File: config.mk
export PLATFORM = ihp-sg13g2
export DESIGN_NAME = hfrv_mem_wait_ctrl
export DESIGN_NICKNAME = d
export VERILOG_FILES = /design/src/rtl/hfrv_mem_wait_ctrl.sv
export SDC_FILE = /design/constraint.sdc
export NUM_CORES = 1
export LEC_CHECK = 0
export ABC_AREA = 0
export BUFFER_PORTS_ARGS = -buffer_cell sg13g2_buf_2
export CAP_MARGIN = 0
export CORE_MARGIN = 25
export CORE_UTILIZATION = 49
export DETAILED_ROUTE_END_ITERATION = 16
export GPL_TIMING_DRIVEN = 0
export PLACE_DENSITY = 0.82
export SYNTH_ARGS = -nofsm -noshare
export SYNTH_HDL_FRONTEND = slang
export SYNTH_SLANG_ARGS = --single-unit
File: constraint.sdc
create_clock -name clk -period 1.9 [get_ports clk]
set_clock_uncertainty 0.15 [all_clocks]
set_input_delay 0.285 -clock clk [delete_from_list [all_inputs] [get_ports clk]]
set_output_delay 0.285 -clock clk [all_outputs]
set_load 0.01 [all_outputs]
File: src/rtl/hfrv_mem_wait_ctrl.sv
// HF-RISC data-bus responder for a 1-cycle-latency word SRAM: programmable wait
// states before each in-range access, out-of-range error pulse, saturating stall counter.
`timescale 1ns/1ps
module hfrv_mem_wait_ctrl #(
  parameter logic [31:0] BASE_ADDR   = 32'h4000_0000,
  parameter int unsigned ADDR_WIDTH  = 14,
  parameter int unsigned WAIT_STATES = 2
) (
  input  logic                  clk,
  input  logic                  reset,
  input  logic [31:0]           address,
  input  logic [31:0]           data_write,
  input  logic [3:0]            data_we,
  output logic [31:0]           data_read,
  output logic                  stall,
  output logic                  mem_en,
  output logic [3:0]            mem_we,
  output logic [ADDR_WIDTH-1:0] mem_addr,
  output logic [31:0]           mem_wdata,
  input  logic [31:0]           mem_rdata,
  output logic                  err,
  output logic [31:0]           stall_count
);

  typedef enum logic [1:0] {ST_IDLE, ST_WAIT, ST_GO} state_t;

  localparam logic [32:0] LP_WIN_LO = {1'b0, BASE_ADDR};
  localparam logic [32:0] LP_WIN_HI = LP_WIN_LO + (33'd4 << ADDR_WIDTH);
  localparam bit          LP_NOWAIT = (WAIT_STATES == 0);
  localparam bit          LP_ONEWAIT = (WAIT_STATES == 1);
  // The IDLE cycle is itself the first stall cycle, so WAIT only covers WAIT_STATES-1.
  localparam logic [3:0]  LP_CNT_LOAD = (WAIT_STATES >= 2) ? 4'(WAIT_STATES - 2) : 4'd0;

  state_t                r_state;
  state_t                w_next;
  logic [3:0]            r_cnt;
  logic [31:0]           r_req_addr;
  logic [31:0]           r_req_wdata;
  logic [3:0]            r_req_we;
  logic                  r_rd_valid;
  logic [31:0]           r_stall_count;
  logic                  r_protocol_err;
  logic                  w_in_range;

  assign w_in_range = ({1'b0, address} >= LP_WIN_LO) && ({1'b0, address} < LP_WIN_HI);

  always_ff @(posedge clk or negedge reset) begin
    if (!reset) begin
      r_state        <= ST_IDLE;
      r_cnt          <= '0;
      r_req_addr     <= '0;
      r_req_wdata    <= '0;
      r_req_we       <= '0;
      r_rd_valid     <= 1'b0;
      r_stall_count  <= '0;
      r_protocol_err <= 1'b0;
    end else begin
      r_state <= w_next;
      if (r_state == ST_IDLE && stall) begin
        r_req_addr  <= address;
        r_req_wdata <= data_write;
        r_req_we    <= data_we;
        r_cnt       <= LP_CNT_LOAD;
      end else if (r_state == ST_WAIT && r_cnt != '0) begin
        r_cnt <= r_cnt - 4'd1;
      end
      r_rd_valid <= mem_en && (mem_we == '0);
      if (stall && r_stall_count != '1) begin
        r_stall_count <= r_stall_count + 32'd1;
      end
      if (r_state == ST_WAIT && (address != r_req_addr || data_we != r_req_we)) begin
        r_protocol_err <= 1'b1;
      end
    end
  end

  always_comb begin
    w_next = r_state;
    case (r_state)
      ST_IDLE: begin
        if (w_in_range && !LP_NOWAIT) begin
          w_next = LP_ONEWAIT ? ST_GO : ST_WAIT;
        end
      end
      ST_WAIT: begin
        if (r_cnt == '0) begin
          w_next = ST_GO;
        end
      end
      ST_GO:   w_next = ST_IDLE;
      default: w_next = ST_IDLE;
    endcase
  end

  always_comb begin
    stall     = 1'b0;
    mem_en    = 1'b0;
    mem_we    = '0;
    mem_addr  = address[ADDR_WIDTH+1:2];
    mem_wdata = data_write;
    err       = 1'b0;
    case (r_state)
      ST_IDLE: begin
        if (reset) begin
          if (!w_in_range) begin
            err = 1'b1;
          end else if (LP_NOWAIT) begin
            mem_en = 1'b1;
            mem_we = data_we;
          end else begin
            stall = 1'b1;
          end
        end
      end
      ST_WAIT: stall = 1'b1;
      ST_GO: begin
        mem_en    = 1'b1;
        mem_we    = r_req_we;
        mem_addr  = r_req_addr[ADDR_WIDTH+1:2];
        mem_wdata = r_req_wdata;
      end
      default: ;
    endcase
  end

  assign data_read   = r_rd_valid ? mem_rdata : 32'h0;
  assign stall_count = r_stall_count;

  a_no_en_while_stall: assert property (@(posedge clk) disable iff (!reset) !(stall && mem_en));
  a_no_en_with_err:    assert property (@(posedge clk) disable iff (!reset) !(err && (mem_en || stall)));
  c_protocol_err:      cover property (@(posedge clk) r_protocol_err);

endmodule
# ---- Word-level counts from Yosys, hierarchy flattened
# Index checks and enable logic that the tools add are counted.
dict set report word_totals {
  reg_bits 91
  inputBits 102
  out_inout_bits 117
  elab_cells 43
}
dict set report op_classes {
  add_sub_neg 2
  order_cmp 2
  n_eq_ne 5
  n_mux 16
  n_reduce_logical 11
}
# cell count
set ops {}
lappend ops {{32-bit two-way mux} 2}
lappend ops {{32-bit by 1-bit adder with 32-bit output (second input constant)} 1}
lappend ops {{32-bit by 31-bit >= comparator with 1-bit output (second input constant)} 1}
lappend ops {{32-bit by 31-bit less-than comparator with 1-bit output (second input constant)} 1}
lappend ops {{32-bit != test (second input constant)} 1}
lappend ops {{14-bit two-way mux} 1}
lappend ops {{4-bit two-way mux} 3}
lappend ops {{4-bit zero test} 2}
lappend ops {{1-bit two-way mux} 6}
lappend ops {{1-bit logical AND} 5}
lappend ops {{2-bit two-way mux} 2}
lappend ops {{2-bit case mux with 2 select lines} 1}
lappend ops {{4-bit nonzero test} 1}
lappend ops {{4-bit by 1-bit subtractor with 4-bit output (second input constant)} 1}
lappend ops {{2-bit by 1-bit == test with 1-bit output (second input constant)} 1}
lappend ops {{2-bit == test (second input constant)} 1}
lappend ops {{2-bit zero test} 1}
lappend ops {{2-bit by 1-bit != test with 1-bit output (second input constant)} 1}
lappend ops {{2-bit != test (second input constant)} 1}
lappend ops {{1-bit case mux with 2 select lines} 1}
lappend ops {{2-bit AND reduction} 1}
lappend ops {{2-bit nonzero test} 1}

# ---- Longest topological paths before layout
dict set report logic_depth {
  word_depth 7
  mapped_depth 9
  ltp_nobuf 6
}

# ---- Worst setup path before layout
# Ideal clock, no wire load.
dict set report synth_path {
  path_kind {in2reg}
  from {in address[26]}
  to {reg r_stall_count[9] (netlist: stall_count[9])}
  setup_ns 0.124
  arrival_time_ns 1.255
  t_required_ns 1.626
  setup_slack_ns 0.372
  path_stages 8
  path_buffers 2
  cell_sequence {or4_1 -> nor4_2 -> nand3_1 -> buf_4 -> a22oi_1 -> buf_8 -> nand4_1 -> xnor2_1}
}
dict set report synth_via {
  elab_chain_len 6
  elab_cells_between_ends 7
  classes_between {2 x order compare; 3 x mux; 2 x reduce/logical}
}
# element line
set synth_lines {}
lappend synth_lines {{from (decl)} 11} ;# input logic [31:0] address,
lappend synth_lines {{32-bit by 31-bit >= comparator with 1-bit output or 32-bit by 31-bit less-than comparator with 1-bit output (tied branches)} 45} ;# assign w_in_range = ({1'b0, address} >= LP_WIN_LO) && ({1'b0, address} < LP_WIN_HI);
lappend synth_lines {{1-bit logical AND *} 45}
lappend synth_lines {{1-bit two-way mux *} 105} ;# if (!w_in_range) begin
lappend synth_lines {{1-bit two-way mux *} 104} ;# if (reset) begin
lappend synth_lines {{1-bit case mux with 2 select lines *} 102} ;# case (r_state)
lappend synth_lines {{1-bit logical AND *} 68} ;# if (stall && r_stall_count != '1) begin
lappend synth_lines {{to (signal assigned)} 69} ;# r_stall_count <= r_stall_count + 32'd1;
lappend synth_lines {{to (decl)} 41} ;# logic [31:0] r_stall_count;
# Every way passes the cells marked *; elsewhere a longest branch is shown, timed or not.
# A chain may end at the register's enable or synchronous reset.

# ---- Worst setup path in the final report
dict set report layout_path {
  from {reg r_state[0]}
  to {out mem_wdata[30]}
}
dict set report layout_via {
  elab_chain_len 2
}
# element line
set layout_lines {}
lappend layout_lines {{from (decl)} 34} ;# state_t r_state;
lappend layout_lines {{from (signal assigned)} 58} ;# r_state <= w_next;
lappend layout_lines {{2-bit == test} 102}
lappend layout_lines {{32-bit two-way mux} 102}
lappend layout_lines {{to (decl)} 19} ;# output logic [31:0] mem_wdata,
# Every way passes these cells.

==> reports/summary.md <==
The run finished, with violations left. The final reports fail on max-fanout violations. After layout, the minimum clock period comes to 1820 ps. The clock drives 89 sinks. The detail route stage leaves a number of antenna-violating nets equal to 0. TritonCTS built the clock tree. The number of well-tap cells placed is 0. In this run the power density over the cells is 334 nW/um2. In this design, the stage delay of the slowest critical-path cell is 180 ps. The global routing usage summed across all routing layers was 9.39%; the number of buffers created by CTS was 17. In this run the most critical hold path is launched from address[22]. The endpoint arrival time on the critical path is 1390 ps, and the average via count per standard cell is 5.77. After technology mapping, the gate count stands at 383.

The worst-case reg-to-reg path depth was 10. The category of the worst setup path capture point is a primary output. The number of instances on the worst hold path is 5, and the pin count of the biggest net entering global routing is 17.

For the final estimated routing congestion in global placement, the log shows 0.668. Worst flop-to-flop path startpoint: stall_count[1]$_DFFE_PN0P_. STA classifies the critical path startpoint as a register. The die height is 179 um, and the max-fanout violation count is 1.

Clock transition at the registers of the reported paths: 40 ps. The power consumption is 3.90 mW, and the maximum vdd ir drop is 0.00432 V. Data on the critical path is required at its endpoint by 1460 ps. By startpoint and endpoint, the worst setup path is classified as register to primary output. The run gives 253 as the violation count after the first detailed-routing iteration. The logs give 4055 for the count of vias placed by the detailed router and 50.9% for the effective utilization at floorplan.

The H-tree was split into 4 levels. The first global-routing pass estimated 32.7 mm of wire. From left edge to right edge, the die measures 179 um. In this run the cell area of the synthesized design comes to 8140 um2. The master of the slowest instance on the critical path was dfrbpq_1. For the pin with the worst max-slew slack, the measured transition is 264 ps. The floorplan step defined a die boundary enclosing 32000 um2.

The path with the worst hold slack has its endpoint at r_state[0]$_DFFE_PN0P_. The average wire length per cell after detail routing works out to 33.3 um. The most prevalent standard cell on the critical path was buf_8. Dividing the final minimum period by the clock period gives 95.9%. For the total DRC errors in the routed layout, the log shows 0.

Setup slack closes at 78.5 ps. The latest clock arrival within the worst-skew pair came out at 330 ps. Worst reg2reg path endpoint: stall_count[21]$_DFFE_PN0P_.

The layout net count was 800. The placed wire-length estimate after detailed placement is 17.9 mm, and the average footprint of a synthesized cell is 21.3 um2. The logs give -518 ps for the placement-stage worst setup slack and 23.4 mm for the routed wire length.

The critical path goes through buf_4 > nand2b_1 > buf_8 > buf_8 > buf_2 > buf_8 > mux2_1 > buf_2. The initial antenna violation count is 0. The tree is rooted in a buf_4.

The class of the worst hold path is primary input to register. The setup check on the worst reg-to-reg path leaves a slack of 150 ps. Sequential cells were found to cover 53.6% of the synthesized design area. The critical path contains buffers and inverters numbering 6 combined.

The count of input and output buffers came out at 216. Synthesis produced a netlist with a net count of 485. The clock passes through at most 2 buffers.

The number of antenna diodes in the final layout is 0. Setup violations remaining at the end of the flow were counted as 0. In the final layout, the share of cells above drive strength 1 is 37.7%.

The worst hold slack across all endpoints came out at 130 ps. Via count of the first global-routing pass: 4169. Measured against its own limit, the worst slew margin works out to 89.5%. The buffer count from post-CTS setup fixing was 0. The run gives 219 as the I/O pin total. In this run the worst path has a maximum fanout of 8. The pre-antenna-repair detailed-routing pass consisted of 4 iterations. The netlist uses 29 different library cells.

The logs give 33 for the number of placement rows and 0 for the final-report max-slew violation count. Relative to the synthesized area, the layout overhead comes to 43.4%. For this design the static power due to leakage is 374 nW.

The total overflow left after global routing is 0. For the top achievable clock speed, the log shows 0.549 GHz. The run gives 0 as the number of max-capacitance violations reported.

The synthesized flop and latch total works out to 89. The family of cells with the greatest summed delay on the critical path was buffers and inverters. The final-report hold violation count is 0. The number of warnings issued by yosys was 1. In this run the standard cell core region covers 16000 um2.
## cells in the final DEF, fill, tap and decap left out, drive strengths merged
cell         count
and2            47
a22oi            1
mux2            96
dfrbpq          89
nor4             5
a21oi            9
or2              1
nor2b            2
nand3b           1
nand4           11
xnor2           21
o21ai            5
buf            286
inv             14
dlygate4sd3     50
xor2             7
or4              1
and4             8
nor3             7
and3             5
nand2b           5
nor2            11
nand3           12
nand2            9
## stage by stage
step	utilization, %	std cells	TNS, ps	instance area [um2]
after floorplan	-	383	0	8140
after global placement	63.2	599	-45350	10100
after detailed placement	64.5	627	-27940	10300
after CTS	72.0	694	0	11500
after global routing	73.0	703	-2.10	11700
final	73.0	703	0	11700
## worst max-delay path by stage
stage	startpoint	endpoint	slack [ps]	cells after the start
after floorplan	address[26]	stall_count[9]$_DFFE_PN0P_	370	8
after global routing	r_state[0]$_DFFE_PN0P_	mem_wdata[30]	-2	8
after CTS	r_state[0]$_DFFE_PN0P_	mem_addr[12]	10	8
after global placement	reset	stall_count[9]$_DFFE_PN0P_	-590	9
after detailed placement	reset	r_req_addr[7]$_DFFE_PN0P_	-520	11
final	r_state[0]$_DFFE_PN0P_	mem_wdata[30]	80	8
## tightest hold or removal path, cell delays in order
cell     delay (ps)
buf_2            60
nor4_2           40
and2_1           80
o21ai_1          90
nor2_1           30
## cell usage after synthesis
master | number | share of area, %
a22oi_1 | 1 | 0.13
nor4_1 | 4 | 0.53
inv_1 | 7 | 0.47
a21oi_1 | 8 | 0.89
buf_1 | 10 | 0.89
nand2_1 | 9 | 0.80
dfrbpq_1 | 89 | 54
o21ai_1 | 5 | 0.56
mux2_1 | 96 | 21
buf_4 | 3 | 0.53
xnor2_1 | 21 | 3.7
nand4_1 | 11 | 1.5
xor2_1 | 7 | 1.2
and2_1 | 47 | 5.2
a21oi_2 | 1 | 0.18
or2_1 | 1 | 0.11
nand3_1 | 12 | 1.3
nor4_2 | 1 | 0.27
buf_8 | 2 | 0.58
and3_1 | 5 | 0.78
nor3_2 | 1 | 0.20
buf_2 | 8 | 0.89
nor2b_1 | 2 | 0.22
nor3_1 | 6 | 0.67
nor2_1 | 11 | 0.98
and4_1 | 8 | 1.4
nand2b_1 | 5 | 0.56
nand3b_1 | 1 | 0.16
or4_1 | 1 | 0.18
## routing by layer
metal,global-route usage [%],wire [um],vias to the layer above
Metal1,-,-,2050
Metal2,23.7,12200,1915
Metal3,14.8,10700,90
Metal4,0,502,0
Metal5,0,0,-
## where the power goes
| group | switching (mW) | internal (mW) | total (mW) |
|---|---|---|---|
| clock network | 0.481 | 0.646 | 1.13 |
| logic | 0.107 | 0.160 | 0.267 |
| registers | 0.00142 | 2.51 | 2.51 |
| total | 0.589 | 3.31 | 3.90 |
## kinds of logic (layout without fill, tap and decap cells)
logic type      after synthesis  count (layout)  share of synthesized area [%]
buf+inv                      30             350                           3.37
simple gates                125             125                           14.9
xor+xnor                     28              28                           4.99
flops                        89              89                           53.6
compound gates               15              15                           1.76
mux                          96              96                           21.4
## sequential cells by signal (all words and copies together), names as in the netlist
| name | cells |
|---|---|
| r_cnt | 4 |
| r_rd_valid | 1 |
| r_req_addr | 14 |
| r_req_wdata | 32 |
| r_req_we | 4 |
| r_state | 2 |
| stall_count | 32 |
## cell type report
type / instances / area [um2]
Clock inverter: 7 / 38.1
Sequential cell: 89 / 4360
Multi-Input combinational cell: 264 / 3510
Fill cell: 667 / 4310
Clock buffer: 17 / 392
Timing Repair Buffer: 296 / 3080
Buffer: 23 / 258
Inverter: 7 / 38.1
## repair_timing
action | CTS | global route
resized for setup | 18 | 9
hold endpoints to repair | 43 | 7
hold buffers | 43 | 7
setup endpoints to repair | 70 | 38
No activity file was read; power rests on OpenSTA's default activity.
